Note: the PDK is modified. The flow below ran on IHP SG13G2 with a modified .lib file, in which the cells' delays, pin capacitances and power were randomly rescaled. The results are therefore not those of the original IHP SG13G2. The other PDK files (.lef, .gds, wire RC) are unchanged.

`src/rtl/noc_traffic_node.sv`:
```
// NoC test endpoint: generates PKT_NUM multi-flit packets towards one destination
// and reassembles/checks every packet it receives, one checker FSM per virtual channel.
`ifndef Noc_Data_Width
`define Noc_Data_Width 64
`endif
`ifndef Noc_ID_X_Width
`define Noc_ID_X_Width 4
`endif
`ifndef Noc_ID_Y_Width
`define Noc_ID_Y_Width 4
`endif
`ifndef Axi_LEN_Bit
`define Axi_LEN_Bit 8
`endif
`ifndef Noc_Marker_Width
`define Noc_Marker_Width 4
`endif
`ifndef Noc_Type_Width
`define Noc_Type_Width 2
`endif
`ifndef Noc_Order_Width
`define Noc_Order_Width 4
`endif
`ifndef Noc_Head_H
`define Noc_Head_H 4'hC
`endif
`ifndef Noc_Head_E
`define Noc_Head_E 4'h3
`endif
`ifndef Noc_Tail_H
`define Noc_Tail_H 4'hE
`endif
`ifndef Noc_Tail_E
`define Noc_Tail_E 4'h7
`endif

module noc_traffic_node #(
  parameter logic [`Noc_ID_X_Width-1:0] X_ID      = '0,
  parameter logic [`Noc_ID_Y_Width-1:0] Y_ID      = '0,
  parameter logic [`Noc_ID_X_Width-1:0] DEST_X_ID = '0,
  parameter logic [`Noc_ID_Y_Width-1:0] DEST_Y_ID = '0,
  parameter int unsigned PKT_NUM    = 16,
  parameter int unsigned DATA_FLITS = 1,
  parameter int unsigned GAP_CYCLES = 0,
  parameter int unsigned VC_NUM     = 1
) (
  input  logic                       noc_clk,
  input  logic                       noc_rst_n,
  input  logic                       start,
  input  logic                       rx_stall,
  input  logic [VC_NUM-1:0]          receive_valid,
  output logic [VC_NUM-1:0]          receive_ready,
  input  logic [`Noc_Data_Width-1:0] receive_flit,
  input  logic                       receive_is_header,
  input  logic                       receive_is_tail,
  output logic [VC_NUM-1:0]          sender_valid,
  input  logic [VC_NUM-1:0]          sender_ready,
  output logic [`Noc_Data_Width-1:0] sender_flit,
  output logic                       sender_is_header,
  output logic                       sender_is_tail,
  output logic [15:0]                tx_pkt_cnt,
  output logic [15:0]                rx_pkt_cnt,
  output logic [15:0]                rx_err_cnt,
  output logic                       tx_done
);

  localparam int DW      = `Noc_Data_Width;
  localparam int MW      = `Noc_Marker_Width;
  localparam int ID_W    = `Noc_ID_X_Width + `Noc_ID_Y_Width;
  localparam int TW      = `Noc_Type_Width;
  localparam int OW      = `Noc_Order_Width;
  localparam int LW      = `Axi_LEN_Bit;
  localparam int PAD_W   = DW - (2 * MW + 2 * ID_W + TW + OW + LW);
  localparam int SRC_LSB = DW - MW - ID_W;
  localparam int DST_LSB = SRC_LSB - ID_W;
  localparam int LEN_LSB = PAD_W + MW;
  localparam int E_LSB   = PAD_W;

  localparam logic [15:0] LAST_SEQ = 16'(PKT_NUM - 1);
  localparam logic [7:0]  LAST_IDX = 8'(DATA_FLITS - 1);
  localparam logic [7:0]  LAST_GAP = 8'(GAP_CYCLES - 1);
  localparam logic [1:0]  LAST_VC  = 2'(VC_NUM - 1);

  function automatic logic [DW-1:0] mk_ctrl(input logic [MW-1:0] h, input logic [MW-1:0] e,
                                            input logic [15:0] seq);
    mk_ctrl = {h, X_ID, Y_ID, DEST_X_ID, DEST_Y_ID, {TW{1'b0}}, seq[OW-1:0],
               LW'(DATA_FLITS), e, {PAD_W{1'b0}}};
  endfunction

  function automatic logic [DW-1:0] mk_data(input logic [15:0] seq, input logic [7:0] k);
    mk_data = DW'({seq[7:0], k});
  endfunction

  function automatic logic [15:0] sat_inc(input logic [15:0] c);
    sat_inc = (c == 16'hFFFF) ? c : c + 16'd1;
  endfunction

  function automatic logic [VC_NUM-1:0] vc_onehot(input logic [1:0] vc);
    vc_onehot = '0;
    for (int v = 0; v < VC_NUM; v++) vc_onehot[v] = (vc == 2'(v));
  endfunction

  // ---------------- sender ----------------
  typedef enum logic [2:0] {S_IDLE, S_HEADER, S_DATA, S_TAIL, S_GAP, S_DONE} snd_state_t;

  snd_state_t        snd_state_q, snd_state_d;
  logic [15:0]       seq_q, seq_d, tx_cnt_q, tx_cnt_d;
  logic [1:0]        vc_q, vc_d, vc_next;
  logic [7:0]        idx_q, idx_d, gap_q, gap_d;
  logic              done_q, done_d, hdr_q, hdr_d, tail_q, tail_d;
  logic [VC_NUM-1:0] valid_q, valid_d;
  logic [DW-1:0]     flit_q, flit_d;
  logic              accepted;

  assign accepted = |(valid_q & sender_ready);
  assign vc_next  = (vc_q == LAST_VC) ? 2'd0 : vc_q + 2'd1;

  always_comb begin
    snd_state_d = snd_state_q;
    seq_d       = seq_q;
    vc_d        = vc_q;
    idx_d       = idx_q;
    gap_d       = gap_q;
    tx_cnt_d    = tx_cnt_q;
    done_d      = done_q;
    valid_d     = valid_q;
    flit_d      = flit_q;
    hdr_d       = hdr_q;
    tail_d      = tail_q;
    case (snd_state_q)
      S_IDLE: if (start) begin
        if (PKT_NUM == 0) begin
          snd_state_d = S_DONE;
          done_d      = 1'b1;
        end else begin
          snd_state_d = S_HEADER;
          seq_d       = '0;
          vc_d        = '0;
          valid_d     = vc_onehot(2'd0);
          flit_d      = mk_ctrl(`Noc_Head_H, `Noc_Head_E, 16'd0);
          hdr_d       = 1'b1;
          tail_d      = 1'b0;
        end
      end
      S_HEADER: if (accepted) begin
        snd_state_d = S_DATA;
        idx_d       = '0;
        flit_d      = mk_data(seq_q, 8'd0);
        hdr_d       = 1'b0;
      end
      S_DATA: if (accepted) begin
        if (idx_q == LAST_IDX) begin
          snd_state_d = S_TAIL;
          flit_d      = mk_ctrl(`Noc_Tail_H, `Noc_Tail_E, seq_q);
          tail_d      = 1'b1;
        end else begin
          idx_d  = idx_q + 8'd1;
          flit_d = mk_data(seq_q, idx_q + 8'd1);
        end
      end
      S_TAIL: if (accepted) begin
        tx_cnt_d = sat_inc(tx_cnt_q);
        tail_d   = 1'b0;
        valid_d  = '0;
        flit_d   = '0;
        if (seq_q == LAST_SEQ) begin
          snd_state_d = S_DONE;
          done_d      = 1'b1;
        end else begin
          seq_d = seq_q + 16'd1;
          vc_d  = vc_next;
          if (GAP_CYCLES == 0) begin
            snd_state_d = S_HEADER;
            valid_d     = vc_onehot(vc_next);
            flit_d      = mk_ctrl(`Noc_Head_H, `Noc_Head_E, seq_q + 16'd1);
            hdr_d       = 1'b1;
          end else begin
            snd_state_d = S_GAP;
            gap_d       = '0;
          end
        end
      end
      S_GAP: begin
        if (gap_q == LAST_GAP) begin
          snd_state_d = S_HEADER;
          valid_d     = vc_onehot(vc_q);
          flit_d      = mk_ctrl(`Noc_Head_H, `Noc_Head_E, seq_q);
          hdr_d       = 1'b1;
        end else begin
          gap_d = gap_q + 8'd1;
        end
      end
      S_DONE: begin
        valid_d = '0;
        done_d  = 1'b1;
      end
      default: snd_state_d = S_IDLE;
    endcase
  end

  always_ff @(posedge noc_clk or negedge noc_rst_n) begin
    if (!noc_rst_n) begin
      snd_state_q <= S_IDLE;
      seq_q       <= '0;
      vc_q        <= '0;
      idx_q       <= '0;
      gap_q       <= '0;
      tx_cnt_q    <= '0;
      done_q      <= 1'b0;
      valid_q     <= '0;
      flit_q      <= '0;
      hdr_q       <= 1'b0;
      tail_q      <= 1'b0;
    end else begin
      snd_state_q <= snd_state_d;
      seq_q       <= seq_d;
      vc_q        <= vc_d;
      idx_q       <= idx_d;
      gap_q       <= gap_d;
      tx_cnt_q    <= tx_cnt_d;
      done_q      <= done_d;
      valid_q     <= valid_d;
      flit_q      <= flit_d;
      hdr_q       <= hdr_d;
      tail_q      <= tail_d;
    end
  end

  assign sender_valid     = valid_q;
  assign sender_flit      = flit_q;
  assign sender_is_header = hdr_q;
  assign sender_is_tail   = tail_q;
  assign tx_pkt_cnt       = tx_cnt_q;
  assign tx_done          = done_q;

  // ---------------- receiver ----------------
  typedef enum logic [1:0] {R_WAIT_HDR, R_DATA, R_TAIL, R_DISCARD} rcv_state_t;

  rcv_state_t        rx_state_q [VC_NUM];
  rcv_state_t        rx_state_d [VC_NUM];
  logic [ID_W-1:0]   src_q [VC_NUM];
  logic [ID_W-1:0]   src_d [VC_NUM];
  logic [7:0]        len_q [VC_NUM];
  logic [7:0]        len_d [VC_NUM];
  logic [7:0]        ridx_q [VC_NUM];
  logic [7:0]        ridx_d [VC_NUM];
  logic [VC_NUM-1:0] rdy_q, take;
  logic [15:0]       rx_cnt_q, err_cnt_q;
  logic              pkt_inc, err_inc;

  logic [MW-1:0]   f_h, f_e;
  logic [ID_W-1:0] f_src, f_dst;
  logic [7:0]      f_len, f_idx;

  assign f_h   = receive_flit[DW-1 -: MW];
  assign f_e   = receive_flit[E_LSB +: MW];
  assign f_src = receive_flit[SRC_LSB +: ID_W];
  assign f_dst = receive_flit[DST_LSB +: ID_W];
  assign f_len = 8'(receive_flit[LEN_LSB +: LW]);
  assign f_idx = receive_flit[7:0];
  assign take  = receive_valid & rdy_q;

  always_comb begin
    rx_state_d = rx_state_q;
    src_d      = src_q;
    len_d      = len_q;
    ridx_d     = ridx_q;
    pkt_inc    = 1'b0;
    err_inc    = 1'b0;
    for (int v = 0; v < VC_NUM; v++) begin
      if (take[v]) begin
        case (rx_state_q[v])
          R_WAIT_HDR: begin
            if (receive_is_header && f_h == `Noc_Head_H && f_e == `Noc_Head_E &&
                f_dst == {X_ID, Y_ID}) begin
              src_d[v]      = f_src;
              len_d[v]      = f_len;
              ridx_d[v]     = '0;
              rx_state_d[v] = (f_len == 8'd0) ? R_TAIL : R_DATA;
            end else begin
              err_inc = 1'b1;
              if (!receive_is_tail) rx_state_d[v] = R_DISCARD;
            end
          end
          R_DATA: begin
            if (f_idx == ridx_q[v] && !receive_is_header && !receive_is_tail) begin
              ridx_d[v] = ridx_q[v] + 8'd1;
              if (ridx_q[v] == len_q[v] - 8'd1) rx_state_d[v] = R_TAIL;
            end else begin
              err_inc       = 1'b1;
              rx_state_d[v] = receive_is_tail ? R_WAIT_HDR : R_DISCARD;
            end
          end
          R_TAIL: begin
            if (receive_is_tail && f_h == `Noc_Tail_H && f_e == `Noc_Tail_E && f_src == src_q[v])
              pkt_inc = 1'b1;
            else
              err_inc = 1'b1;
            rx_state_d[v] = R_WAIT_HDR;
          end
          R_DISCARD: if (receive_is_tail) rx_state_d[v] = R_WAIT_HDR;
          default: rx_state_d[v] = R_WAIT_HDR;
        endcase
      end
    end
  end

  // ready is a registered copy of ~rx_stall, so a stall takes effect one cycle late
  always_ff @(posedge noc_clk or negedge noc_rst_n) begin
    if (!noc_rst_n) begin
      for (int v = 0; v < VC_NUM; v++) begin
        rx_state_q[v] <= R_WAIT_HDR;
        src_q[v]      <= '0;
        len_q[v]      <= '0;
        ridx_q[v]     <= '0;
      end
      rdy_q     <= '0;
      rx_cnt_q  <= '0;
      err_cnt_q <= '0;
    end else begin
      rx_state_q <= rx_state_d;
      src_q      <= src_d;
      len_q      <= len_d;
      ridx_q     <= ridx_d;
      rdy_q      <= {VC_NUM{~rx_stall}};
      if (pkt_inc) rx_cnt_q <= sat_inc(rx_cnt_q);
      if (err_inc) err_cnt_q <= sat_inc(err_cnt_q);
    end
  end

  assign receive_ready = rdy_q;
  assign rx_pkt_cnt    = rx_cnt_q;
  assign rx_err_cnt    = err_cnt_q;

endmodule

```
`config.mk`:
```
export PLATFORM = ihp-sg13g2
export DESIGN_NAME = noc_traffic_node
export DESIGN_NICKNAME = d
export VERILOG_FILES = /design/src/rtl/noc_traffic_node.sv
export SDC_FILE = /design/constraint.sdc
export NUM_CORES = 1
export LEC_CHECK = 0
export ABC_AREA = 1
export BUFFER_PORTS_ARGS = -buffer_cell sg13g2_buf_4
export CORE_ASPECT_RATIO = 1.75
export CORE_UTILIZATION = 56
export DETAILED_ROUTE_END_ITERATION = 10
export HOLD_SLACK_MARGIN = 0.1
export LIB_FILES = /design/modified/sg13g2_stdcell_typ_1p20V_25C.lib
export PLACE_DENSITY = 0.88
export SLEW_MARGIN = 20
export SYNTH_ARGS = -nofsm -noshare
export SYNTH_HDL_FRONTEND = slang
export SYNTH_SLANG_ARGS = --single-unit
```
`constraint.sdc`:
```
create_clock -name noc_clk -period 2.4 [get_ports noc_clk]
set_input_delay 0.24 -clock noc_clk [delete_from_list [all_inputs] [get_ports noc_clk]]
set_output_delay 0.24 -clock noc_clk [all_outputs]
set_load 0.005 [all_outputs]
```
`ihp-sg13g2_excerpts/config.mk`:
```
# From ihp-sg13g2/config.mk (excerpt)
# The design's config.mk overrides what is set with ?=.
export DONT_USE_CELLS += \
sg13g2_lgcp_1 \
sg13g2_sighold \
sg13g2_slgcp_1 \
sg13g2_dfrbp_2
export MIN_ROUTING_LAYER    ?= Metal2
export MAX_ROUTING_LAYER    ?= Metal5
```
`ihp-sg13g2_excerpts/tech.lef`:
```
# From ihp-sg13g2/lef/sg13g2_tech.lef (excerpt)
LAYER Metal2
  TYPE ROUTING ;
  DIRECTION VERTICAL ;
  PITCH 0.48 ;
  WIDTH 0.20 ;
END Metal2
LAYER Metal3
  TYPE ROUTING ;
  DIRECTION HORIZONTAL ;
  PITCH 0.42 ;
  WIDTH 0.20 ;
END Metal3
LAYER Metal4
  TYPE ROUTING ;
  DIRECTION VERTICAL ;
  PITCH 0.48 ;
  WIDTH 0.20 ;
END Metal4
LAYER Metal5
  TYPE ROUTING ;
  DIRECTION HORIZONTAL ;
  PITCH 0.42 ;
  WIDTH 0.20 ;
END Metal5
# From ihp-sg13g2/lef/sg13g2_stdcell.lef (excerpt)
SITE CoreSite
  CLASS CORE ;
  SIZE 0.48 BY 3.78 ;
END CoreSite
```
`ihp-sg13g2_excerpts/setRC.tcl`:
```
# From ihp-sg13g2/setRC.tcl (excerpt)
# kohm/um and pF/um, for estimates until the routed wires are extracted.
set_layer_rc -layer Metal2 -resistance 2.53519E-03 -capacitance 1.69121E-04
set_layer_rc -layer Metal3 -resistance 1.54329E-03 -capacitance 1.82832E-04
set_layer_rc -layer Metal4 -resistance 6.31424E-04 -capacitance 1.66454E-04
set_layer_rc -layer Metal5 -resistance 6.84051E-04 -capacitance 8.57431E-05
set_wire_rc -signal -resistance 2.07259E-03 -capacitance 1.73072E-04
set_wire_rc -clock -resistance 2.48603E-03 -capacitance 1.44812E-04
```
`ihp-sg13g2_excerpts/modified/cells.lib`:
```
/* modified .lib: these are not the original PDK's values */
/* An excerpt, not the whole library; the values are the modified ones that the flow read. It holds,
   for a selection of cell families, the type with the most total area after synthesis of run 1.
   Some cells of the worst setup path after synthesis of run 1 are included. Delay tables are given
   for some arcs of that path, cut to the rows and columns near its slews and loads. Further tables
   are examples, with their first few index points only. Everything else is left out. */
/* /design/modified/sg13g2_stdcell_typ_1p20V_25C.lib (modified) */
library (sg13g2_stdcell_typ_1p20V_25C) {
  delay_model : table_lookup;
  capacitive_load_unit (1,pf);
  leakage_power_unit : "1pW";
  time_unit : "1ns";
  voltage_unit : "1V";
  nom_voltage : 1.2;
  power_lut_template (POWER_7x7ds1) {
    variable_1 : input_transition_time;
    variable_2 : total_output_net_capacitance;
  }
  lu_table_template (TIMING_DELAY_7x7ds1) {
    variable_1 : input_net_transition;
    variable_2 : total_output_net_capacitance;
  }
  power_lut_template (passive_POWER_7x1ds1) {
    variable_1 : input_transition_time;
  }
  cell (sg13g2_a21oi_1) {
    area : 9.072;
    cell_leakage_power : 232.388;
    pin (Y) {
      direction : "output";
      function : "!((A1*A2)+B1)";
      timing () {
        related_pin : "A1";
        timing_sense : negative_unate;
        timing_type : combinational;
        cell_rise (TIMING_DELAY_7x7ds1) {
          index_1 ("0.0186, 0.0966, 0.174");
          index_2 ("0.001, 0.0234");
          values ( \
            "0.0501939, 0.191212", \
            "0.0777331, 0.225943", \
            "0.0928082, 0.255144" \
          );
        }
      }
      internal_power () {
        related_pin : "B1";
        rise_power (POWER_7x7ds1) {
          index_1 ("0.0186, 0.0966, 0.174");
          index_2 ("0.001, 0.0234, 0.039");
          values ( \
            "0.00171973, 0.00206285, 0.0020312", \
            "0.00167415, 0.00187201, 0.00190884", \
            "0.00179224, 0.00181331, 0.00185893" \
          );
        }
      }
    }
    pin (A1) {
      direction : "input";
      capacitance : 0.00271253;
    }
    pin (A2) {
      direction : "input";
      capacitance : 0.00274454;
    }
    pin (B1) {
      direction : "input";
      capacitance : 0.00259046;
    }
  }
  cell (sg13g2_and3_1) {
    area : 12.7008;
    cell_leakage_power : 255.192;
    pin (X) {
      direction : "output";
      function : "(A*B*C)";
    }
    pin (A) {
      direction : "input";
      capacitance : 0.00286536;
    }
    pin (B) {
      direction : "input";
      capacitance : 0.00284128;
    }
    pin (C) {
      direction : "input";
      capacitance : 0.0028504;
    }
  }
  cell (sg13g2_and3_2) {
    area : 12.7008;
    pin (X) {
      direction : "output";
      function : "(A*B*C)";
      timing () {
        related_pin : "A";
        timing_sense : positive_unate;
        timing_type : combinational;
        cell_rise (TIMING_DELAY_7x7ds1) {
          index_1 ("0.0186, 0.0966, 0.174, 0.3294");
          index_2 ("0.001, 0.0468, 0.078");
          values ( \
            "0.119903, 0.214684, 0.263661", \
            "0.156954, 0.252448, 0.30107", \
            "0.186339, 0.283506, 0.332272", \
            "0.231244, 0.332422, 0.38156" \
          );
        }
      }
    }
    pin (A) {
      direction : "input";
      capacitance : 0.00288654;
    }
    pin (B) {
      direction : "input";
      capacitance : 0.00285207;
    }
    pin (C) {
      direction : "input";
      capacitance : 0.00285646;
    }
  }
  cell (sg13g2_buf_1) {
    area : 7.2576;
    cell_leakage_power : 129.071;
    pin (X) {
      direction : "output";
      function : "A";
    }
    pin (A) {
      direction : "input";
      capacitance : 0.0024671;
    }
  }
  cell (sg13g2_buf_8) {
    area : 23.5872;
    pin (X) {
      direction : "output";
      function : "A";
      timing () {
        related_pin : "A";
        timing_sense : positive_unate;
        timing_type : combinational;
        cell_fall (TIMING_DELAY_7x7ds1) {
          index_1 ("0.0966, 0.174");
          index_2 ("0.001, 0.1872");
          values ( \
            "0.112222, 0.186985", \
            "0.139929, 0.217116" \
          );
        }
      }
    }
    pin (A) {
      direction : "input";
      capacitance : 0.0093367;
    }
  }
  cell (sg13g2_dfrbpq_1) {
    area : 48.9888;
    cell_leakage_power : 648.355;
    pin (Q) {
      direction : "output";
      function : "IQ";
      timing () {
        related_pin : "CLK";
        timing_sense : non_unate;
        timing_type : rising_edge;
        cell_rise (TIMING_DELAY_7x7ds1) {
          index_1 ("0.0186, 0.0966");
          index_2 ("0.001, 0.0234");
          values ( \
            "0.176633, 0.250358", \
            "0.219088, 0.293463" \
          );
        }
      }
    }
    pin (CLK) {
      direction : "input";
      capacitance : 0.00288047;
      internal_power () {
        rise_power (passive_POWER_7x1ds1) {
          index_1 ("0.0186, 0.0966");
          values ( \
            "0.00883744, 0.0085284" \
          );
        }
      }
    }
    pin (D) {
      direction : "input";
      capacitance : 0.0014764;
    }
    pin (RESET_B) {
      direction : "input";
      capacitance : 0.00529013;
    }
    ff (IQ,IQN) {
      clear : "RESET_B'";
      clocked_on : "CLK";
      next_state : "D";
    }
  }
  cell (sg13g2_inv_1) {
    area : 5.4432;
    cell_leakage_power : 90.7246;
    pin (Y) {
      direction : "output";
      function : "!(A)";
    }
    pin (A) {
      direction : "input";
      capacitance : 0.0030395;
    }
  }
  cell (sg13g2_inv_2) {
    area : 7.2576;
    pin (Y) {
      direction : "output";
      function : "!(A)";
      timing () {
        related_pin : "A";
        timing_sense : negative_unate;
        timing_type : combinational;
        cell_rise (TIMING_DELAY_7x7ds1) {
          index_1 ("0.0186, 0.0966, 0.174");
          index_2 ("0.001, 0.0468");
          values ( \
            "0.0361212, 0.17029", \
            "0.0680003, 0.255966", \
            "0.0834795, 0.323412" \
          );
        }
      }
    }
    pin (A) {
      direction : "input";
      capacitance : 0.00601537;
    }
  }
  cell (sg13g2_mux2_1) {
    area : 18.144;
    cell_leakage_power : 352.265;
    pin (X) {
      direction : "output";
      function : "(!S*A0)+(S*A1)";
      timing () {
        related_pin : "A0";
        timing_sense : positive_unate;
        timing_type : combinational;
        cell_rise (TIMING_DELAY_7x7ds1) {
          index_1 ("0.0186, 0.0966, 0.174");
          index_2 ("0.001, 0.0234");
          values ( \
            "0.0839835, 0.159055", \
            "0.121735, 0.19716", \
            "0.147425, 0.2238" \
          );
        }
      }
    }
    pin (A0) {
      direction : "input";
      capacitance : 0.00244688;
    }
    pin (A1) {
      direction : "input";
      capacitance : 0.00253846;
    }
    pin (S) {
      direction : "input";
      capacitance : 0.00444427;
    }
  }
  cell (sg13g2_nand2_1) {
    area : 7.2576;
    cell_leakage_power : 90.9951;
    pin (Y) {
      direction : "output";
      function : "!(A*B)";
    }
    pin (A) {
      direction : "input";
      capacitance : 0.0034054;
    }
    pin (B) {
      direction : "input";
      capacitance : 0.00351418;
    }
  }
  cell (sg13g2_nand2_2) {
    area : 10.8864;
    pin (Y) {
      direction : "output";
      function : "!(A*B)";
      timing () {
        related_pin : "B";
        timing_sense : negative_unate;
        timing_type : combinational;
        cell_fall (TIMING_DELAY_7x7ds1) {
          index_1 ("0.0966, 0.174");
          index_2 ("0.001, 0.0468, 0.078");
          values ( \
            "0.117579, 0.348814, 0.48659", \
            "0.144989, 0.413491, 0.55751" \
          );
        }
      }
    }
    pin (A) {
      direction : "input";
      capacitance : 0.00659811;
    }
    pin (B) {
      direction : "input";
      capacitance : 0.00674149;
    }
  }
  cell (sg13g2_nor2_1) {
    area : 7.2576;
    cell_leakage_power : 97.8497;
    pin (Y) {
      direction : "output";
      function : "!(A+B)";
      internal_power () {
        related_pin : "B";
        rise_power (POWER_7x7ds1) {
          index_1 ("0.0186, 0.0966, 0.174");
          index_2 ("0.001, 0.0234");
          values ( \
            "0.00118087, 0.00140174", \
            "0.00113677, 0.00126783", \
            "0.00121823, 0.00125614" \
          );
        }
      }
    }
    pin (A) {
      direction : "input";
      capacitance : 0.00282783;
    }
    pin (B) {
      direction : "input";
      capacitance : 0.00271473;
    }
  }
  cell (sg13g2_nor3_2) {
    area : 16.3296;
    pin (Y) {
      direction : "output";
      function : "!(A+B+C)";
      timing () {
        related_pin : "B";
        timing_sense : negative_unate;
        timing_type : combinational;
        cell_rise (TIMING_DELAY_7x7ds1) {
          index_1 ("0.0186, 0.0966, 0.174");
          index_2 ("0.001, 0.0468, 0.078");
          values ( \
            "0.0918705, 0.382541, 0.577436", \
            "0.126726, 0.423853, 0.619518", \
            "0.147403, 0.461038, 0.657077" \
          );
        }
      }
    }
    pin (A) {
      direction : "input";
      capacitance : 0.00535651;
    }
    pin (B) {
      direction : "input";
      capacitance : 0.00534917;
    }
    pin (C) {
      direction : "input";
      capacitance : 0.00518182;
    }
  }
  cell (sg13g2_o21ai_1) {
    area : 9.072;
    cell_leakage_power : 234.284;
    pin (Y) {
      direction : "output";
      function : "!((A1+A2)*B1)";
      timing () {
        related_pin : "A1";
        timing_sense : negative_unate;
        timing_type : combinational;
        cell_rise (TIMING_DELAY_7x7ds1) {
          index_1 ("0.0186, 0.0966, 0.174");
          index_2 ("0.001, 0.0234");
          values ( \
            "0.118309, 0.39582", \
            "0.168766, 0.453177", \
            "0.201575, 0.502264" \
          );
        }
      }
    }
    pin (A1) {
      direction : "input";
      capacitance : 0.00337155;
    }
    pin (A2) {
      direction : "input";
      capacitance : 0.0033406;
    }
    pin (B1) {
      direction : "input";
      capacitance : 0.00320963;
    }
  }
  cell (sg13g2_or2_1) {
    area : 9.072;
    cell_leakage_power : 128.682;
    pin (X) {
      direction : "output";
      function : "(A+B)";
      timing () {
        related_pin : "A";
        timing_sense : positive_unate;
        timing_type : combinational;
        cell_rise (TIMING_DELAY_7x7ds1) {
          index_1 ("0.0186, 0.0966");
          index_2 ("0.001, 0.0234");
          values ( \
            "0.0755314, 0.163937", \
            "0.125331, 0.214438" \
          );
        }
      }
    }
    pin (A) {
      direction : "input";
      capacitance : 0.00244406;
    }
    pin (B) {
      direction : "input";
      capacitance : 0.00227415;
    }
  }
  cell (sg13g2_tielo) {
    area : 7.2576;
    cell_leakage_power : 116.853;
    pin (L_LO) {
      direction : "output";
      function : "0";
    }
  }
  cell (sg13g2_xor2_1) {
    area : 14.5152;
    cell_leakage_power : 256.896;
    pin (X) {
      direction : "output";
      function : "(A^B)";
      timing () {
        related_pin : "A";
        timing_sense : non_unate;
        timing_type : combinational;
        cell_rise (TIMING_DELAY_7x7ds1) {
          index_1 ("0.0186, 0.0966, 0.174");
          index_2 ("0.001, 0.0234");
          values ( \
            "0.0863275, 0.28028", \
            "0.128389, 0.328937", \
            "0.15413, 0.369896" \
          );
        }
      }
    }
    pin (A) {
      direction : "input";
      capacitance : 0.00654961;
    }
    pin (B) {
      direction : "input";
      capacitance : 0.0058546;
    }
  }
}
```
# results with the modified .lib
* Yosys cells after proc, flatten, opt, wreduce, memory -nomap -nowiden
Index checks and enable logic that the tools add are counted.
** Cells by class
- Bitwise operators :: 8
- Add/subtract/negate cells :: 9
- Multiplexer cells :: 65
- Reductions and logical operators :: 40
- Equal/unequal tests :: 34
** Operators by type and width (number)
- 64-bit 2-to-1 mux :: 7
- 64-bit one-hot mux with 5 select lines :: 1
- 16-bit by 1-bit adder with 16-bit output, second input constant :: 4
- 16-bit equality test, second input constant :: 3
- 16-bit 2-to-1 mux :: 3
- 8-bit 2-to-1 mux :: 5
- 16-bit one-hot mux with 2 select lines :: 1
- 8-bit one-hot mux with 2 select lines :: 2
- 8-bit by 1-bit adder with 8-bit output, second input constant :: 3
- 8-bit equality test :: 3
- 8-bit zero test :: 3
- 2-bit inequality test, second input constant :: 12
- 2-bit 2-to-1 mux :: 11
- 3-bit 2-to-1 mux :: 7
- 1-bit 2-to-1 mux :: 20
- 4-bit AND reduction :: 5
- 3-bit one-hot mux with 6 select lines :: 1
- 16-bit by 4-bit equality test with 1-bit output, second input constant :: 1
- 6-bit AND reduction :: 2
- 3-bit AND reduction :: 3
- 4-bit equality test, second input constant :: 2
- 8-bit equality test, second input constant :: 1
- 1-bit logical AND :: 8
- 1-bit one-hot mux with 4 select lines :: 2
- 26 further kinds :: 46
** Word-level totals
- Output and inout port bits :: 117
- Register bits :: 180
- Logic and storage cells :: 174

* Depth between registers and ports, before layout
Gate-level depths: netlist of run 1.
- Word-level depth :: 8
- Gate-level depth with buffers :: 17
- Mapped depth without buffers :: 15

* Worst setup path after synthesis of run 1
Ideal clock, no wire load.
- Path kind :: reg2reg
- Start :: register rx_cnt_q[0] (netlist: rx_pkt_cnt[0])
- End :: register rx_cnt_q[11] (netlist: rx_pkt_cnt[11])
- Data required time :: 2264 ps
- Path buffers :: 1
- Cell stages (with the launch flop) :: 13
- Data arrival time :: 1943 ps
- Setup slack :: 321 ps
- Path through :: dfrbpq_1 -> nand2_2 -> nor3_2 -> and3_2 -> and3_2 -> nand2_2 -> nor3_2 -> and3_1 -> a21oi_2 -> buf_8 -> a21oi_1 -> nor2_2 -> inv_2
** Between the ends
- Longest elaborated chain between the ends :: 3
- Elaborated cells between the ends (all ways) :: 4
- Those cells by class :: add/sub (1); eq/ne (1); bitwise (1); reduce/logical (1)
** Ends and longest elaborated chain
- from (decl) :: RTL line 248 : logic [15:0] rx_cnt_q, err_cnt_q;
- from (signal assigned) :: RTL line 326 : if (pkt_inc) rx_cnt_q <= sat_inc(rx_cnt_q);
- parallel branches: the longest is 3 deep, another holds 16-bit by 1-bit adder with 16-bit output
Several ways; the timed one is not identified.
A chain may end at the register's enable or synchronous reset.

* Final worst setup path of run 1
- Start :: input receive_flit[56]
- End :: register rx_cnt_q[13] (netlist: rx_pkt_cnt[13])
** Between the ends
- Longest elaborated chain between the ends :: 6
** Ends and longest elaborated chain
- from (decl) :: RTL line 53 : input logic [`Noc_Data_Width-1:0] receive_flit,
- 8-bit equality test :: RTL line 295 : if (receive_is_tail && f_h == `Noc_Tail_H && f_e == `Noc_Tail_E && f_src == src_q[v])
- 1-bit logical AND :: RTL line 295
- 1-bit 2-to-1 mux :: RTL line 295
- 1-bit 2-to-1 mux :: RTL line 272 : case (rx_state_q[v])
- 1-bit 2-to-1 mux :: RTL line 271 : if (take[v]) begin
- 2-bit AND reduction (no source line)
Every way passes these cells.

* The excerpt's cells in the synthesized netlist of run 1
** Cells by type
- dfrbpq_1 :: number 138, total area 6760.5 µm²
- nor2_1 :: number 174, total area 1262.8 µm²
- a21oi_1 :: number 133, total area 1206.6 µm²
- inv_1 :: number 157, total area 854.6 µm²
- and3_1 :: number 29, total area 368.3 µm²
- buf_1 :: number 48, total area 348.4 µm²
- nor3_2 :: number 17, total area 277.6 µm²
- nand2_1 :: number 35, total area 254.0 µm²
- xor2_1 :: number 13, total area 188.7 µm²
- inv_2 :: number 22, total area 159.7 µm²
- buf_8 :: number 6, total area 141.5 µm²
- o21ai_1 :: number 11, total area 99.8 µm²
- nand2_2 :: number 9, total area 98.0 µm²
- and3_2 :: number 3, total area 38.1 µm²
- mux2_1 :: number 1, total area 18.1 µm²
- or2_1 :: number 1, total area 9.1 µm²
- tielo :: number 1, total area 7.3 µm²
- types not in the excerpt (20) :: number 204, total area 2189.7 µm²
- all cells :: number 1002, total area 14282.7 µm²

* Cell delays on the worst setup path before layout of run 1
Ideal clock, no wire load.
** Start of the path
- Path kind :: reg2reg
- Launch clock arrival :: 0.0000 ns
** Arc by arc
- dfrbpq_1 :: arc CLK->Q, edge in and out rise->rise, input slew 0.0000 ns, fanout 4, load capacitance 0.0214 pF, cell delay 0.2336 ns, output arrival 0.2336 ns
- nand2_2 :: arc B->Y, edge in and out rise->fall, input slew 0.1080 ns, fanout 4, load capacitance 0.0138 pF, cell delay 0.1880 ns, output arrival 0.4216 ns
- nor3_2 :: arc B->Y, edge in and out fall->rise, input slew 0.1271 ns, fanout 4, load capacitance 0.0115 pF, cell delay 0.2042 ns, output arrival 0.6258 ns
- and3_2 :: arc A->X, edge in and out rise->rise, input slew 0.1731 ns, fanout 4, load capacitance 0.0115 pF, cell delay 0.2082 ns, output arrival 0.8340 ns
- and3_2 :: arc A->X, edge in and out rise->rise, input slew 0.0577 ns, fanout 3, load capacitance 0.0124 pF, cell delay 0.1622 ns, output arrival 0.9961 ns
- nand2_2 :: arc A->Y, edge in and out rise->fall, input slew 0.0559 ns, fanout 4, load capacitance 0.0156 pF, cell delay 0.1498 ns, output arrival 1.1459 ns
- nor3_2 :: arc C->Y, edge in and out fall->rise, input slew 0.1301 ns, fanout 3, load capacitance 0.0086 pF, cell delay 0.1591 ns, output arrival 1.3050 ns
- and3_1 :: arc A->X, edge in and out rise->rise, input slew 0.1494 ns, fanout 2, load capacitance 0.0081 pF, cell delay 0.1731 ns, output arrival 1.4782 ns
- a21oi_2 :: arc A1->Y, edge in and out rise->fall, input slew 0.0580 ns, fanout 5, load capacitance 0.0270 pF, cell delay 0.1172 ns, output arrival 1.5953 ns
- buf_8 :: arc A->X, edge in and out fall->fall, input slew 0.1066 ns, fanout 10, load capacitance 0.0418 pF, cell delay 0.1322 ns, output arrival 1.7276 ns
- a21oi_1 :: arc A1->Y, edge in and out fall->rise, input slew 0.0380 ns, fanout 1, load capacitance 0.0054 pF, cell delay 0.0848 ns, output arrival 1.8123 ns
- nor2_2 :: arc A->Y, edge in and out rise->fall, input slew 0.0926 ns, fanout 1, load capacitance 0.0059 pF, cell delay 0.0807 ns, output arrival 1.8930 ns
- inv_2 :: arc A->Y, edge in and out fall->rise, input slew 0.0492 ns, fanout 1, load capacitance 0.0015 pF, cell delay 0.0502 ns, output arrival 1.9432 ns
** End of the path
- Data arrival time :: 1.9432 ns
- Data required time :: 2.2642 ns
- Setup slack :: 0.3209 ns

# results with the modified .lib
==> out/results.tsv, run 1 <==
metric	value	unit
status	finished with violations	
failing checks	fanout limit, setup timing	
synthesized area	14300	µm²
maxcap violations	0	
Longest Clk Path Bufs	3	
clock latency on the worst-skew pair	0.44	ns
multi-input logic area	5900	µm²
dpl ws	-0.00743	ns
largest net degree at the start of global routing	17	
register area	6770	µm²
Max VDD drop	8040	µV
crit path kind	in -> reg	
critical path arrival	2.70	ns
max-fanout violation count	1	
Ys Warns	1	
Initial Utilization	0.573	
DRT Wirelength	29300	µm
relative slew slack	0.850	
TNS Setup	-0.0103	ns
Least-Margin Pin Slew	0.377	ns
clk sinks	138	
final hold vios	0	
tap cells	0	
post-route minimum period	2.41	ns
top-count cell post-synth	nor2_1	
worst r2r src	rx_pkt_cnt[0]	
Top FF cell, synth	dfrbpq_1	
Pwr Density	407	nW/µm²
Die Y	246	µm
Via density	5.68	
Max Clock Freq	415	MHz
Startpoint Class	input port	
share of layout cells above drive strength 1	0.244	
DRC Markers	0	
I/O pins	189	
element type at the critical path end	register	
post-synthesis cell type count	37	
RSZ-0062 raised after global routing	true	
Total Power	7.52	mW
H-tree levels	5	
Worst Path Max Fanout	5	
Post-DRT Antenna Nets	0	
worst path required time	2.69	ns
share of the yosys chip area belonging to registers	0.473	
Max stage delay on crit path	0.44	ns
Final nets	1332	
Port Buf Inserts	127	
Final Max Slew Viols	0	
start point of the critical path	receive_flit[56]	
vias post-DR	7205	
Die X-Extent	156	µm
worst path bufs/invs	5	
clock skew	0.0163	ns
Util after Layout	0.741	
Crit-path slowest cell	nand4_1	
Core Region	24900	µm²
GPL Wtd Cong	0.524	
post-DR wirelength/cell	23.1	µm
synth top area cells	dfrbpq_1, nor2_1, a21oi_1	
DR iter-0 viols	515	
crit share post-route	1.00	
Post-Syn Area per Cell	14.3	µm²
number of antenna diodes	0	
first-pass GRT wire length	46500	µm
initial antenna violation count	0	
clk slew on worst S/H paths	0.03	ns
Layout area overhead	29.3	%
vias in the first global route	7047	
top cells by count, synth	nor2_1, inv_1, dfrbpq_1	
drt pass-1 iters	5	
Post-Synthesis Cells	1002	
final setup margin	-0.0103	ns
flops & latches, synth	138	
CTS root buffer	buf_8	
die area	38300	µm²
Hold Startpoint	receive_flit[57]	
final setup vio count	1	
Synth area leader	dfrbpq_1	
CTS tree	built	
Pleak	938	nW
worst-path cell chain	dlygate4sd3_1 -> buf_4 -> nor2b_1 -> nor2_1 -> nand2_2 -> nor4_2 -> nand4_1 -> buf_1 -> a21oi_2 -> buf_1 -> a21oi_2 -> nor2_1 -> inv_2	
GR Util All Layers	0.103	
Synth top area share	0.473	
Final HPWL DP	21800	µm
CTS buffer count	49	
Min-Delay Path Class	in -> reg	
Fillers	1069	
CP delay by family, top	simple AND/OR/NAND/NOR gates	
grt total ovfl	0	
Site Rows	55	
layout by cell type (no fill, tap or decap), drive strengths merged, types with 3 or more instances in the layout:
master / instances
nor3: 55
nor4: 21
a21o: 9
inv: 197
nand2: 44
xnor2: 11
nor2: 197
a21oi: 140
dlygate4sd3: 16
and3: 32
and2: 22
xor2: 13
o21ai: 11
and4: 6
a22oi: 8
a221oi: 3
buf: 268
tielo: 37
nor2b: 30
nand3: 4
dfrbpq: 138
kinds of logic after synthesis:
family | Yosys count | share of synthesized area
simple gates | 416 | 0.265
buf+inv | 251 | 0.120
compound gates | 171 | 0.116
flops | 138 | 0.473
xor+xnor | 24 | 0.0244
mux | 1 | 0.00127
other cells | 1 | 0.000508
through the flow:
stage / hold WS (ns) / instance area (µm²) / std cells
floorplan: 0.300 / 14500 / 1038
global placement: 0.334 / 16400 / 1178
detailed placement: 0.342 / 16400 / 1178
CTS: 0.135 / 18200 / 1253
global route: 0.130 / 18500 / 1268
finish: 0.152 / 18500 / 1268
state kept, by name, indices dropped and copies added, names as in the netlist, 2 cells and up:
register     flops
ridx_q           8
rx_err_cnt      16
idx_q            8
vc_q             2
sender_flit     22
src_q            8
seq_q           16
tx_pkt_cnt      16
gap_q            8
rx_state_q       2
snd_state_q      3
len_q            8
rx_pkt_cnt      16
path summary, 6_finish.rpt:
path | to | slack [ns] | cells past startpoint
max in group asynchronous | rx_pkt_cnt[2] | 1.55 | 4
worst max register to register | rx_pkt_cnt[13] | 0.07 | 11
worst max-delay path | rx_pkt_cnt[13] | -0.01 | 13
worst min-delay path | src_q[5] | 0.15 | 3
min in group asynchronous | seq_q[11] | 0.16 | 2
worst min register to register | tx_pkt_cnt[12] | 0.35 | 2
worst min-delay path, cell delays in order:
cell,delay (ns)
buf_4,0.08
a21oi_1,0.11
inv_1,0.10
power breakdown:
group / switching, mW / internal [mW]
logic: 1.15 / 0.647
clock network: 0.875 / 1.77
registers: 0.222 / 2.85
total: 2.25 / 5.27
what timing repair did:
item,in CTS,in global routing
endpoints found under the hold margin,16,0
setup buffers,0,15
hold buffers,16,0
endpoints found under the setup margin,0,75
gates resized for setup,0,35
layer usage:
metal | vias up | global-route usage | wire, µm | share of wire
Metal2 | 3189 | 0.285 | 16600 | 0.57
Metal5 | - | 0 | 9 | 0.00031
Metal1 | 3761 | - | - | -
Metal4 | 2 | 0.00426 | 1550 | 0.053
Metal3 | 253 | 0.138 | 11200 | 0.38
cell type report:
type / count / share of cell area
Clock buffer: 49 / 0.0814
Sequential cell: 138 / 0.366
Clock inverter: 10 / 0.00295
Inverter: 187 / 0.0605
Timing Repair Buffer: 235 / 0.155
Multi-Input combinational cell: 612 / 0.320
Tie cell: 37 / 0.0145
No activity file was read; power rests on OpenSTA's default activity.
==> run 2, diff against run 1 <==
- clock period: 2.4 -> 2.3 ns (I/O delays scaled with it)
# results with the modified .lib
==> out/results.tsv, run 2 (same netlist as run 1, synthesis figures left out) <==
metric	value	unit
worst path required time	2.59	ns
Pwr Density	426	nW/µm²
I/O pins	189	
drt pass-1 iters	4	
Final Max Slew Viols	0	
R2R depth	17	
DRC Markers	0	
Final nets	1358	
CP Depth	17	
relative slew slack	0.849	
Initial Utilization	0.573	
Longest Clk Path Bufs	3	
post-DR wirelength/cell	23.4	µm
Layout area overhead	32.5	%
tap cells	0	
vias in the first global route	6946	
CTS tree	built	
failing checks	fanout limit, setup timing	
final setup margin	-0.00433	ns
RSZ-0062 raised after global routing	true	
Min-Delay Path Class	in -> reg	
Util after Layout	0.758	
first-pass GRT wire length	45600	µm
initial antenna violation count	0	
clock latency on the worst-skew pair	0.43	ns
maxcap violations	0	
CTS buffer count	49	
Max VDD drop	5740	µV
GR Util All Layers	0.101	
status	finished with violations	
Pleak	917	nW
crit path kind	reg -> reg	
die area	38300	µm²
Port Buf Inserts	127	
clk slew on worst S/H paths	0.03	ns
critical path arrival	2.59	ns
final setup vio count	1	
clock skew	0.00501	ns
DR iter-0 viols	486	
GPL Wtd Cong	0.528	
vias post-DR	7392	
Post-DRT Antenna Nets	0	
share of layout cells above drive strength 1	0.274	
max FFs per register	22	
Post-Place Cells	1187	
clk sinks	138	
Core Region	24900	µm²
H-tree levels	5	
DRT Wirelength	30300	µm
Max stage delay on crit path	0.22	ns
CP delay by family, top	simple AND/OR/NAND/NOR gates	
fin cells	1294	
CTS root buffer	buf_8	
Final HPWL DP	21700	µm
Hold Path Depth	4	
Startpoint Class	register	
Site Rows	55	
Die Y	246	µm
commonest non-fill, non-tap cell in the layout	nor2_1	
number of antenna diodes	0	
crit share post-route	1.00	
Via density	5.71	
worst path bufs/invs	7	
worst-path cell chain	and3_2 -> inv_4 -> nor3_2 -> nand2_2 -> nor2_2 -> a21oi_2 -> a21oi_2 -> inv_4 -> nor2_2 -> inv_2 -> nor2_2 -> buf_8 -> inv_16 -> buf_16 -> nor3_2 -> a21oi_2 -> inv_2	
largest net degree at the start of global routing	17	
element type at the critical path end	register	
max-fanout violation count	1	
Least-Margin Pin Slew	0.379	ns
Max Clock Freq	434	MHz
final hold vios	0	
Total Power	8.06	mW
commonest cells after routing, fill and taps aside	nor2_1, inv_1, buf_4	
Crit-path slowest cell	dfrbpq_2	
grt total ovfl	0	
Worst Path Max Fanout	7	
Die X-Extent	156	µm
post-route minimum period	2.30	ns
run 2: through the flow:
stage	hold slack, ns	setup slack (ns)	TNS [ns]	cell area (µm²)
floorplan	0.300	0.221	0	14500
global placement	0.335	0.0223	0	16500
detailed placement	0.340	-0.0374	-0.118	16500
CTS	0.157	-0.0465	-0.0465	18300
global route	0.207	-0.123	-2.12	18900
finish	0.190	-0.00433	-0.00433	18900
run 2: power by group:
group          total [mW]  internal (mW)  switching [mW]
Combinational        2.09          0.808            1.28
Clock                2.77           1.84           0.925
Sequential           3.20           2.98           0.225
run 2: layout make-up:
cell class	count	area (µm²)
inverters	187	1160
clock buffers	49	1500
multi-input cells	612	5990
fillers	971	6030
clock inverters	10	54.4
flip-flops and latches	138	6780
tie cells	37	269
repair buffers	261	3160
run 2: metal layers:
layer	GRT usage	vias to the layer above	routed length (µm)
Metal5	0	-	1
Metal4	0.00300	2	1700
Metal3	0.135	286	11500
Metal1	-	3801	-
Metal2	0.281	3303	17100
run 2: path summary, 6_finish.rpt:
path,from,to,slack (ns)
setup / recovery,gap_q[1],sender_flit[12],-0.004
hold / removal,receive_is_tail,rx_state_q[0],0.19
setup reg to reg,gap_q[1],sender_flit[12],-0.004
hold reg to reg,rx_err_cnt[8],rx_err_cnt[8],0.35
max in group asynchronous,noc_rst_n,tx_pkt_cnt[1],1.56
min in group asynchronous,noc_rst_n,seq_q[13],0.23
run 2: timing repair:
item | 4_1_cts | 5_1_grt
setup buffers | 2 | 29
hold buffers | 17 | 0
resized for setup | 3 | 80
hold endpoints to repair | 17 | 0
pin swaps | 3 | 28
setup endpoints to repair | 12 | 98
run 2: worst register-to-register path: stages, from the launching register on:
cell,delay (ns)
dfrbpq_2,0.22
and3_2,0.16
inv_4,0.07
nor3_2,0.20
nand2_2,0.20
nor2_2,0.13
a21oi_2,0.10
a21oi_2,0.10
inv_4,0.09
nor2_2,0.10
inv_2,0.10
nor2_2,0.12
buf_8,0.13
inv_16,0.07
buf_16,0.09
nor3_2,0.15
a21oi_2,0.07
inv_2,0.07
==> run 3, diff against run 2 <==
- REMOVE_ABC_BUFFERS: unset -> 1
# results with the modified .lib
==> out/results.tsv, run 3 (same netlist as run 1, synthesis figures left out) <==
metric	value	unit
status	finished with violations	
failing checks	fanout limit, setup timing	
worst path required time	2.58	ns
Hold Path Depth	3	
RSZ-0062 raised after global routing	true	
tap cells	0	
first-pass GRT wire length	47200	µm
drt pass-1 iters	4	
Max VDD drop	6730	µV
DRT Wirelength	34000	µm
Startpoint Class	register	
DR iter-0 viols	649	
share of layout cells above drive strength 1	0.265	
GR Util All Layers	0.105	
Core Region	24900	µm²
Initial Utilization	0.573	
Reg-to-Reg End	seq_q[7]	
crit path kind	reg -> reg	
clk slew on worst S/H paths	0.03	ns
Longest Clk Path Bufs	3	
relative slew slack	0.847	
Fillers	965	
CTS buffer count	49	
largest net degree at the start of global routing	17	
commonest non-fill, non-tap cell in the layout	nor2_1	
Final Max Slew Viols	0	
R2R depth	12	
fin cells	1341	
die area	38300	µm²
max-fanout violation count	1	
Via density	5.87	
Hold Startpoint	receive_flit[53]	
DRC Markers	0	
DP Area	16600	µm²
clock skew	0.0185	ns
dpl ws	-0.0150	ns
Post-DRT Antenna Nets	0	
post-route minimum period	2.40	ns
Max Clock Freq	416	MHz
Final nets	1405	
post-DR wirelength/cell	25.4	µm
maxcap violations	0	
initial antenna violation count	0	
element type at the critical path end	register	
clk sinks	138	
final setup margin	-0.105	ns
Port Buf Inserts	127	
critical path arrival	2.68	ns
Util after Layout	0.773	
Pleak	869	nW
Site Rows	55	
commonest cells after routing, fill and taps aside	nor2_1, inv_1, buf_1	
vias in the first global route	7021	
Worst Path Max Fanout	3	
I/O pins	189	
final hold vios	0	
Min-Delay Path Class	in -> reg	
start point of the critical path	seq_q[4]	
number of antenna diodes	0	
GPL Wtd Cong	0.532	
Pwr Density	425	nW/µm²
Layout area overhead	35.0	%
reg2reg setup slack	-0.10	ns
CTS tree	built	
worst r2r src	seq_q[4]	
fin area	19300	µm²
clock latency on the worst-skew pair	0.44	ns
Total Power	8.20	mW
crit share post-route	1.05	
grt total ovfl	0	
Least-Margin Pin Slew	0.385	ns
Worst Setup EP	seq_q[7]	
Die Y	246	µm
vias post-DR	7866	
Die X-Extent	156	µm
Post-Place Cells	1206	
H-tree levels	5	
CTS root buffer	buf_8	
Final HPWL DP	22100	µm
max FFs per register	22	
final setup vio count	17	
## run 3: cell count changes in the layout (fill, tap and decap cells not counted), moves of 4 or more
| cell | delta |
|---|---|
| buf_1 | +48 |
| buf_8 | +10 |
| inv_2 | +8 |
| buf_4 | -5 |
| inv_1 | -5 |
| nor4_1 | +5 |
| nor4_2 | -5 |
| a21oi_1 | -4 |
| a21oi_2 | +4 |
| and3_1 | +4 |
| and3_2 | -4 |
| buf_2 | -4 |
## run 3: worst min-delay path by stage
| stage | endpoint | slack [ns] |
|---|---|---|
| floorplan | sender_is_tail | 0.30 |
| global placement | rx_pkt_cnt[1] | 0.34 |
| detailed placement | rx_err_cnt[6] | 0.34 |
| CTS | src_q[1] | 0.11 |
| global route | src_q[1] | 0.14 |
| finish | src_q[1] | 0.11 |
## run 3: per-layer routing
metal	GRT usage	vias up	wire length [µm]
Metal1	-	3908	-
Metal2	0.290	3517	18300
Metal3	0.140	437	12600
Metal4	0.00588	4	3110
Metal5	0	-	20
## run 3: what timing repair did
action                                 CTS  global route
resized for setup                        8            75
hold buffers                            16             0
endpoints found under the hold margin   16             0
pin swaps                                2            44
setup buffers                            2            60
setup endpoints to repair               11            75
## run 3: per-stage QoR
| stage | hold slack [ns] | setup TNS (ns) |
|---|---|---|
| 6_report | 0.114 | -0.827 |
| 5_1_grt | 0.144 | -5.17 |
| 4_1_cts | 0.114 | -0.00727 |
| 3_5_place_dp | 0.342 | -0.0304 |
| 3_3_place_gp | 0.335 | 0 |
| 2_1_floorplan | 0.300 | -2.59 |
## run 3: final cells by class
| class | instances | area, µm² | share of cell area |
|---|---|---|---|
| multi-input cells | 612 | 5960 | 0.309 |
| inverters | 187 | 1140 | 0.0592 |
| clock buffers | 49 | 1500 | 0.0780 |
| clock inverters | 10 | 54.4 | 0.00282 |
| repair buffers | 308 | 3580 | 0.185 |
| tie cells | 37 | 269 | 0.0139 |
| flip-flops and latches | 138 | 6780 | 0.352 |
## run 3: worst max-delay path: stages (launching register included)
cell      delay [ns]
dfrbpq_1        0.23
inv_2           0.09
nand4_1         0.37
nor4_2          0.31
nand2_2         0.25
nor2_2          0.15
nor2_2          0.11
inv_2           0.09
nor2_2          0.09
buf_2           0.12
a22oi_1         0.12
nand2b_1        0.23
inv_1           0.11
## run 3: where the power goes
group / internal, mW / switching, mW / total (mW)
Clock: 1.85 / 0.945 / 2.79
Sequential: 2.98 / 0.215 / 3.19
Combinational: 0.878 / 1.34 / 2.22
Total: 5.70 / 2.50 / 8.20
